==> config.mk <==
export PLATFORM = asap7
export DESIGN_NAME = bch_correct_buffer
export DESIGN_NICKNAME = d
export VERILOG_FILES = /design/src/rtl/bch_correct_buffer.sv
export SDC_FILE = /design/constraint.sdc
export NUM_CORES = 1
export LEC_CHECK = 0
export ABC_AREA = 1
export BUFFER_PORTS_ARGS = -buffer_cell BUFx3_ASAP7_75t_R
export CORE_ASPECT_RATIO = 0.5
export CORE_MARGIN = 1
export CORE_UTILIZATION = 49
export CORNER = TC
export CTS_CLUSTER_SIZE = 8
export DETAILED_ROUTE_END_ITERATION = 10
export PLACE_DENSITY = 0.82
export SLEW_MARGIN = 10
export SYNTH_ARGS = -nofsm -noshare
export SYNTH_HDL_FRONTEND = slang
export SYNTH_SLANG_ARGS = --single-unit
==> constraint.sdc <==
# times in ps, capacitances in fF
create_clock -name clk -period 320 [get_ports clk]
set_input_delay 32 -clock clk [delete_from_list [all_inputs] [get_ports clk]]
set_output_delay 32 -clock clk [all_outputs]
set_load 10 [all_outputs]
==> src/rtl/bch_correct_buffer.sv <==
// Holds the received data word through BCH decode, XORs in the Chien error stream
// beat by beat, and presents the corrected word with a decode-failure flag.
module bch_correct_buffer #(
   parameter  int DATA_BITS = 5,
   parameter  int BITS      = 1,
   parameter  int ERR_W     = 2,
   localparam int NBEATS    = DATA_BITS / BITS,
   localparam int CNT_W     = $clog2(NBEATS + 1),
   localparam int CC_W      = $clog2(DATA_BITS + 1)
) (
   input  logic                 clk,
   input  logic                 rst,
   input  logic                 load,
   input  logic [DATA_BITS-1:0] code_data_in,
   output logic                 load_ready,
   input  logic                 err_count_valid,
   input  logic [ERR_W-1:0]     err_count,
   input  logic                 err_first,
   input  logic                 err_valid,
   input  logic                 err_last,
   input  logic [BITS-1:0]      err,
   output logic [DATA_BITS-1:0] data_out,
   output logic                 out_valid,
   input  logic                 out_ack,
   output logic [CC_W-1:0]      corr_count,
   output logic                 fail
);

   localparam logic [CNT_W-1:0] NB = CNT_W'(NBEATS);

   typedef enum logic [1:0] {IDLE, WAIT, CORR, DONE} state_t;

   state_t               state, state_nx;
   logic [DATA_BITS-1:0] word, word_nx, raw, raw_nx;
   logic [CC_W-1:0]      cc_nx, pop;
   logic [CNT_W-1:0]     beat_cnt, bc_nx;
   logic [ERR_W-1:0]     ec, ec_nx;
   logic                 fail_nx, beat, restart;

   always_comb begin
      pop = '0;
      for (int i = 0; i < BITS; i++) pop = pop + CC_W'(err[i]);
   end

   always_comb begin
      state_nx = state;
      word_nx  = word;
      raw_nx   = raw;
      cc_nx    = corr_count;
      bc_nx    = beat_cnt;
      ec_nx    = ec;
      fail_nx  = fail;
      beat     = 1'b0;
      restart  = 1'b0;
      case (state)
         IDLE: if (load) begin
            raw_nx   = code_data_in;
            word_nx  = code_data_in;
            cc_nx    = '0;
            bc_nx    = '0;
            fail_nx  = 1'b0;
            state_nx = WAIT;
         end
         WAIT: begin
            if (err_count_valid) ec_nx = err_count;
            if (err_first) begin
               beat     = 1'b1;
               restart  = 1'b1;
               state_nx = err_last ? DONE : CORR;
            end
         end
         CORR: begin
            if (err_count_valid) ec_nx = err_count;
            beat    = err_first | err_valid;
            restart = err_first;
            if (err_last) state_nx = DONE;
         end
         DONE: if (out_ack) state_nx = IDLE;
         default: state_nx = IDLE;
      endcase

      // A restart rebuilds from the uncorrected copy so repeated passes are exact
      if (beat) begin
         if (restart) begin
            word_nx = raw;
            cc_nx   = '0;
            bc_nx   = '0;
         end
         if (bc_nx < NB) begin
            for (int b = 0; b < NBEATS; b++)
               if (bc_nx == CNT_W'(b)) word_nx[b*BITS +: BITS] = word_nx[b*BITS +: BITS] ^ err;
            cc_nx = cc_nx + pop;
            bc_nx = bc_nx + CNT_W'(1);
         end
      end

      if (state != DONE && state_nx == DONE)
         fail_nx = (32'(cc_nx) != 32'(ec_nx)) || (bc_nx < NB);
   end

   always_ff @(posedge clk or negedge rst) begin
      if (!rst) begin
         state      <= IDLE;
         word       <= '0;
         raw        <= '0;
         corr_count <= '0;
         beat_cnt   <= '0;
         ec         <= '0;
         fail       <= 1'b0;
      end else begin
         state      <= state_nx;
         word       <= word_nx;
         raw        <= raw_nx;
         corr_count <= cc_nx;
         beat_cnt   <= bc_nx;
         ec         <= ec_nx;
         fail       <= fail_nx;
      end
   end

   assign load_ready = (state == IDLE);
   assign out_valid  = (state == DONE);
   assign data_out   = word;

endmodule

==> results.txt, run 1 <==
The number of pins exceeding their max-slew limit in the final report is 0. Counting flops with an async set or reset pin after synthesis yields a share of 100%. The overall via count from detail_route came out at 1761. The minimum clock period after layout came out at 309 ps. Summing all multi-input logic gate instances after layout gives 13.5 um2.

The H-tree depth reported by CTS came out at 1. The count of cell types in the netlist came out at 24. The hold violation count in the final report is 0.

0 antenna diodes ended up in the layout. The global-route track usage on M2 came out at 15.3%. Summed over all layers, the routed wires come to 449 um. The post-synthesis sequential area ratio is 34.1%. In the global route stage, M4 resource usage came out at 2.59%. The register clock-pin slew on the reported worst setup and hold paths came out at 37 ps. The number of buffers inserted during clock tree synthesis is 3. Setup violations remaining at the end of the flow were counted as 0. The post-synthesis instance area came out at 23.3 um2. The vertical die dimension is 6.88 um. The signal on the critical path passes through BUFx6f, NAND2x2, NOR2x2, NOR2x2, NAND2x2, BUFx3, BUFx3, OR3x1, XOR2x2, AO21x1. The highest clock rate is 3240 MHz.

The proportion of netlist area held by the largest area contributor is 34.1%. By area the synthesized netlist is led by DFFASRHQNx1_ASAP7_75t_R, AO21x1_ASAP7_75t_R, OAI21x1_ASAP7_75t_R, AOI21x1_ASAP7_75t_R, AND2x2_ASAP7_75t_R. After global routing, the most crowded layer is M2. The total negative slack came out at 0 ps.

The master cell of the clock root buffer is BUFx2_ASAP7_75t_R. After clock tree synthesis, the repair step resized 0 gates. The nature of the critical path startpoint is a register.

The cell count after synthesis came out at 182. The total power density per cell area is 25200 nW/um2. The routability-driven placement congestion ratio is 0.544. In the synthesized netlist the dominant register cell turns out to be DFFASRHQNx1_ASAP7_75t_R. The tightest hold margin is 2.45 ps. The first global-routing pass estimated 748 um of wire.

The register bit total from synthesis is 21. Across the routed clock network, the largest skew measured is 4.64 ps. The total of max-cap violations came out at 0. The number of buffers added on ports came out at 26. The count of nets left with antenna violations once routing finished came out at 0. The global-route congestion overflow total is 0.

The number of detailed-routing iterations run before antenna repair is 3. The layout has 227 filler cells. In the global route stage, M3 resource usage came out at 14.4%. The total power of the final layout came out at 760 uW. The commonest cells after synthesis are INVx1_ASAP7_75t_R, AO21x1_ASAP7_75t_R, DFFASRHQNx1_ASAP7_75t_R. The biggest cell delay along the critical path came out at 67 ps. The first routing iteration left 46 violations. The final critical path takes up 96.6% of the cycle. The leakage power total came out at 0.0233 uW. At the worst endpoint, the arrival time is 345 ps. The number of global-route vias before repair is 1677. The total area of sequential cells came out at 7.96 um2. TritonCTS built the clock tree. The clock drives 21 sinks. The die covers 80.9 um2.

The final core area utilization is 67.5%. The core region is 44.6 um2. The share of cells above drive strength 1 came out at 39.3%. The clock latency of the later-clocked register in the worst-skew pair came out at 49 ps. The tightest min-delay check is of the in2reg type. Once the floorplan was initialized, standard cells occupied 52.3% of the core.

In the global route stage, overall resource usage came out at 7.07%. In this run the mean area of a mapped cell was 0.128 um2. The most frequent cell after synthesis is INVx1_ASAP7_75t_R. 27 I/O pins were placed. STA classifies the critical path endpoint as a register.

The largest fanout of any net on the critical path is 6. The via-per-instance ratio is 6.05. For the pin with the worst max-slew slack, the measured transition is 94.9 ps. The floorplan has 17 rows. The critical path is of the reg2reg type. The clock passes through at most 2 buffers.

The total of warnings raised by yosys is 1. The relative area change from synthesis to final layout came out at 29.0%. The largest net degree at the start of global routing came out at 22. The post-detailed-route DRC marker count came out at 0.

The tightest slew margin relative to the limit is 70.3%. The highest ir drop seen on vdd is 0.00830 V. The average wire length per cell after detail routing came out at 1.54 um. The required time of the critical path came out at 356 ps. The slowest stage of the critical path is the DFFASRHQNx1_ASAP7_75t_R cell. DFFASRHQNx1_ASAP7_75t_R takes more of the synthesized area than any other cell.

The net count of the finished layout is 274. The flow ran to the end, and the final reports show no timing, DRC or antenna violations. The width of the chip is 11.8 um.

The HPWL after detailed placement came out at 347 um.
stage by stage:
stage          cell area (um2)  worst slack (ps)  cells
4_1_cts                   29.3             0.471    282
3_3_place_gp              28.2             0.998    271
3_5_place_dp              28.2             -7.45    271
6_report                  30.1              10.9    291
5_1_grt                   30.1             -3.15    291
2_1_floorplan             24.3              3.55    202
layout make-up:
cell class	count	share of cell area [%]
clock buffer	4	1.40
tap	34	3.29
timing repair buffer	55	16.4
inverter	30	4.74
sequential	21	26.4
multi-input combinational	126	44.7
tie	21	3.05
path summary, 6_finish.rpt:
check                                    to  startpoint  cells after the start  slack, ps
worst max-delay path            data_out[4]    state[1]                     10         11
worst min-delay path               state[1]     out_ack                      3          2
worst max register to register  data_out[4]    state[1]                     10         11
worst min register to register       raw[4]      raw[4]                      2         71
max in group asynchronous       beat_cnt[2]         rst                      3        275
min in group asynchronous             ec[1]         rst                      3         18
state kept, by name (all words and copies together), names as in the netlist:
signal,flops
corr_count,3
raw,5
state,2
fail,1
ec,2
data_out,5
beat_cnt,3
layer usage:
layer,part of all wire [%],up-vias,routed length [um]
M1,-,704,-
M2,37,928,165
M3,50,104,223
M4,8.7,25,39
M5,4.7,0,21
M6,0,0,0
M7,0,-,0
report_power, final:
part	internal, uW	switching (uW)	total, uW
logic	253	318	571
clock network	22.8	25.4	48.2
registers	122	18.9	141
total	397	363	760
repair_timing:
item,4_1_cts,5_1_grt
setup buffers,4,9
setup endpoints to repair,1,1
endpoints found under the hold margin,22,0
pin swaps,2,8
hold buffers,3,0
logic make-up (layout without fill, tap and decap cells):
kind of cell              Yosys count  in the layout  synth area share (%)
buffers and inverters              34             89                  8.31
and+or+nand+nor                    65             65                  28.6
AOI/OAI and AO/OA                  53             53                  23.3
other                               1             21                 0.187
xor gates and xnor gates            8              8                  5.50
DFF                                21             21                  34.1
critical path: cells and delay by family, from the launching register on:
kind | cells | cell delay, ps
and+or+nand+nor | 5 | 104
AOI/OAI and AO/OA | 1 | 18
xor gates and xnor gates | 1 | 34
DFF | 1 | 67
buffers and inverters | 3 | 71
layout by cell type, fill, tap and decap left out, types with 12 or more instances in the layout:
cell / instances
AND2x2_ASAP7_75t_R: 15
OAI21x1_ASAP7_75t_R: 14
AOI21x1_ASAP7_75t_R: 12
NOR2x1_ASAP7_75t_R: 14
TIEHIx1_ASAP7_75t_R: 21
INVx1_ASAP7_75t_R: 26
NAND2x1_ASAP7_75t_R: 13
BUFx3_ASAP7_75t_R: 49
AO21x1_ASAP7_75t_R: 24
DFFASRHQNx1_ASAP7_75t_R: 21
Note: power is estimated with default switching activity, not from simulation.
==> inputs of run 2 (changes only) <==
--- a/config.mk
+++ b/config.mk
@@ -13,7 +13,8 @@
 export CORNER = TC
 export CTS_CLUSTER_SIZE = 8
 export DETAILED_ROUTE_END_ITERATION = 10
-export PLACE_DENSITY = 0.82
+export GPL_TIMING_DRIVEN = 0
+export PLACE_DENSITY = 0.8
 export SLEW_MARGIN = 10
 export SYNTH_ARGS = -nofsm -noshare
 export SYNTH_HDL_FRONTEND = slang
==> constraint.sdc (replaced) <==
# times in ps, capacitances in fF
create_clock -name clk -period 290 [get_ports clk]
set_input_delay 29 -clock clk [delete_from_list [all_inputs] [get_ports clk]]
set_output_delay 29 -clock clk [all_outputs]
set_load 10 [all_outputs]
==> run 2 against run 1 <==
  * The flow now finishes with violations (setup timing)
  * Final cell count increased by 1.0%
  * Power increased by 10%
  * Via count increased by 0.62%
  * Clock skew increased by 0.39 ps
  * First-iteration DRC count increased by 22%
  * Wire length increased by 1.6%
  * Register-to-register slack got worse by 39 ps
  * Combinational power increased by 9.8%
  * Sequential power increased by 9.9%
  * Maximum frequency decreased by 2.8%
==> results.txt, run 2 (synthesized netlist as in run 1, its figures left out) <==
The cell depth of the worst hold path is 3 (unchanged). The power share of the sequential group came out at 18.5% (about the same). The internal portion of total power was 435 uW (+9.5%). The net switching power figure is 401 uW (+11%). The via-per-instance ratio is 6.03 (-0.40%). The clock tree from TritonCTS is done.

The footprint of the multi-input gates came out at 13.5 um2 (unchanged). The width of the chip is 11.8 um (unchanged). The HPWL after detailed placement came out at 327 um (-5.7%). The post-detailed-placement cell area is 27.5 um2 (-2.4%). By startpoint and endpoint, the worst setup path is classified as reg2reg. The M4 layer wire length in the routed design was 39 um (unchanged). The worst endpoint data arrival time is 354 ps (+9 ps). The register clock-pin slew on the reported worst setup and hold paths came to 41 ps (+3 ps). The path depth of the worst reg2reg path is 12 (+2). The overall via count from detail_route came out at 1772 (+0.62%). The wire length on M3 is 234 um (+4.9%). The category of the worst setup path capture point is a register. The flow ran to the end, but the final reports show violations. The required time of the critical path is 325 ps (-30 ps). The routed length on M2 is 165 um (unchanged). The clock power share came to 6.4% (about the same). The global-route congestion overflow total is 0 (unchanged). STA classifies the critical path startpoint as a register. The share of cells above drive strength 1 is 40.0% (+0.70 points). In the layout the commonest cells are BUFx3_ASAP7_75t_R, INVx1_ASAP7_75t_R, AO21x1_ASAP7_75t_R, DFFASRHQNx1_ASAP7_75t_R, TIEHIx1_ASAP7_75t_R. The tightest slew margin relative to the limit came out at 69.6% (-0.78 points). The vertical die dimension is 6.88 um (unchanged).

The final core area utilization came out at 68.9% (+1.4 points). Setup repair after global routing could not meet its margin everywhere. The combinational cell fraction of total power is 75.1% (about the same). The biggest cell delay along the critical path came out at 67 ps (about the same). The maximum clock skew at final layout is 5.03 ps (+0.392 ps). The worst-margin pin slew is 97.4 ps (+2.51 ps). In this run the top signal layer used is M5.

The final setup violation count is 7 (+7). The cell sitting at the root of the clock tree is a BUFx2_ASAP7_75t_R. The largest fanout of any net on the critical path came out at 7 (+1). The setup slack on the worst flop-to-flop path was -28 ps (-39 ps). The tightest hold margin is 6.83 ps (+4.38 ps). The number of pins exceeding their max-slew limit in the final report is 0 (unchanged).

The routability-driven placement congestion ratio came to 0.557 (+2.4%). The global router's overall resource usage is 6.80% (-0.26 points). The minimum clock period after layout is 318 ps (+9.00 ps). The die area is 80.9 um2 (unchanged). The endpoint identified for the worst register-to-register timing path is fail. The first-pass GRT wire length came out at 715 um (-4.4%).

The number of buffers on the longest clock path was 2 (unchanged). The total of max-cap violations is 0 (unchanged). The site row count is 17 (unchanged). The total power of the final layout came out at 836 uW (+10%). The final-layout fill cell count came out at 231 (+1.8%). The placeable core area is 44.6 um2 (unchanged).

The worst hold path class is in2reg. The antenna diode instance count came out at 0 (unchanged). The H-tree depth reported by CTS came out at 1 (unchanged). The post-route fraction of the period consumed by the critical path is 110% (+13 points).

The average wire length per cell after detail routing is 1.55 um (+0.52%). The switching fraction of total power came to 47.9% (+0.24 points). The cell type of the slowest stage on the worst timing path is DFFASRHQNx1_ASAP7_75t_R. The number of placed I/O pins was 27 (unchanged). The signal on the critical path passes through BUFx6f, XOR2x2, BUFx3, AOI21x1, NAND2x1, AOI21x1, BUFx6f, AOI21x1, OAI21x1, NAND2x1, NOR2x1, AOI21x1. The number of global-route vias before repair was 1621 (-3.3%). The number of buffers inserted during clock tree synthesis came out at 3 (unchanged).

The worst register-to-register path begins at state[0]. The clock latency of the later-clocked register in the worst-skew pair came out at 50 ps (about the same). The number of buffers added on ports came out at 26 (unchanged). The leakage power total is 0.0251 uW (+8.0%). The endpoint of the worst hold path is raw[0]. The initial standard-cell utilization of the core came out at 52.3% (unchanged). The number of detailed-routing iterations run before antenna repair came to 4 (+1).

The violation count after the first detailed-routing iteration is 56 (+22%). The total power density per cell area came out at 27200 nW/um2 (+7.8%). The final net count came out at 277 (+1.1%). Leaving out fill and tap cells, the most frequent cell in the layout is BUFx3_ASAP7_75t_R. The checks that failed: setup timing.

The total clock sinks came out at 21 (unchanged). The highest ir drop seen on vdd is 0.00928 V (+12%). The post-detailed-route DRC marker count came to 0 (unchanged).

The relative area change from synthesis to final layout is 31.7%. The total area of sequential cells is 7.96 um2 (unchanged). The worst hold path begins at code_data_in[0]. The post-detailed-route count of antenna-violating nets is 0 (unchanged).

The largest net degree at the start of global routing came out at 22 (unchanged). The highest clock rate came out at 3140 MHz (-2.8%). By instance count, the cell type seen most on the critical path is AOI21x1_ASAP7_75t_R. The total length of routed wires came to 456 um (+1.6%).

The hold violation count in the final report is 0 (unchanged). The final standard cell area without fillers is 30.7 um2 (+2.0%). The total negative slack is -73.5 ps (-73.5 ps). The final worst slack is -28.1 ps (-39.0 ps).
[run 2: layer usage]
metal  up-vias  global-route usage [%]
M7           -                       0
M5           0                    1.92
M1         710                       -
M2         956                    15.1
M4          21                    2.09
M6           0                       0
M3          85                    14.0
[run 2: per-stage QoR]
| stage | worst slack, ps | cells |
|---|---|---|
| final | -28.1 | 294 |
| after global routing | -38.8 | 294 |
| after CTS | -27.6 | 287 |
| after detailed placement | -47.4 | 262 |
| after global placement | -42.4 | 262 |
| after floorplan | -25.8 | 202 |
[run 2: how the worst max path moves through the flow]
| stage | depth (start not counted) | slack [ps] | startpoint | endpoint |
|---|---|---|---|---|
| 3_3_place_gp | 10 | -42 | state[0] | fail |
| 3_5_place_dp | 12 | -47 | state[0] | fail |
| 6_report | 12 | -28 | state[0] | fail |
| 4_1_cts | 10 | -28 | state[1] | fail |
| 2_1_floorplan | 10 | -26 | state[0] | fail |
| 5_1_grt | 12 | -39 | state[1] | fail |
[run 2: critical path, delay by kind of cell, from the launching register on]
family                    cells  cell delay, ps
buffers and inverters         3              74
xor gates and xnor gates      1              46
and+or+nand+nor               3              44
AOI/OAI and AO/OA             5              72
DFF                           1              67
[run 2: layout make-up]
cell class | instances | share of cell area, %
clock buffers | 4 | 1.38
multi-input cells | 126 | 43.8
flip-flops and latches | 21 | 25.9
tie cells | 21 | 2.99
inverters | 30 | 4.70
plain buffers | 4 | 1.90
repair buffers | 54 | 16.1
well taps | 34 | 3.23
[run 2: power groups by stage]
stage               sequential, uW  clock (uW)  combinational [uW]
floorplan                      155           0                 477
global placement               157           0                 540
detailed placement             158           0                 547
CTS                            155        54.0                 605
global route                   157        56.3                 650
finish                         155        53.8                 627
[run 2: timing repair]
item	in CTS	in global routing
gates resized for setup	4	4
pin swaps	9	11
hold buffers	4	0
endpoints found under the hold margin	23	0
endpoints found under the setup margin	7	8
setup buffers	17	7
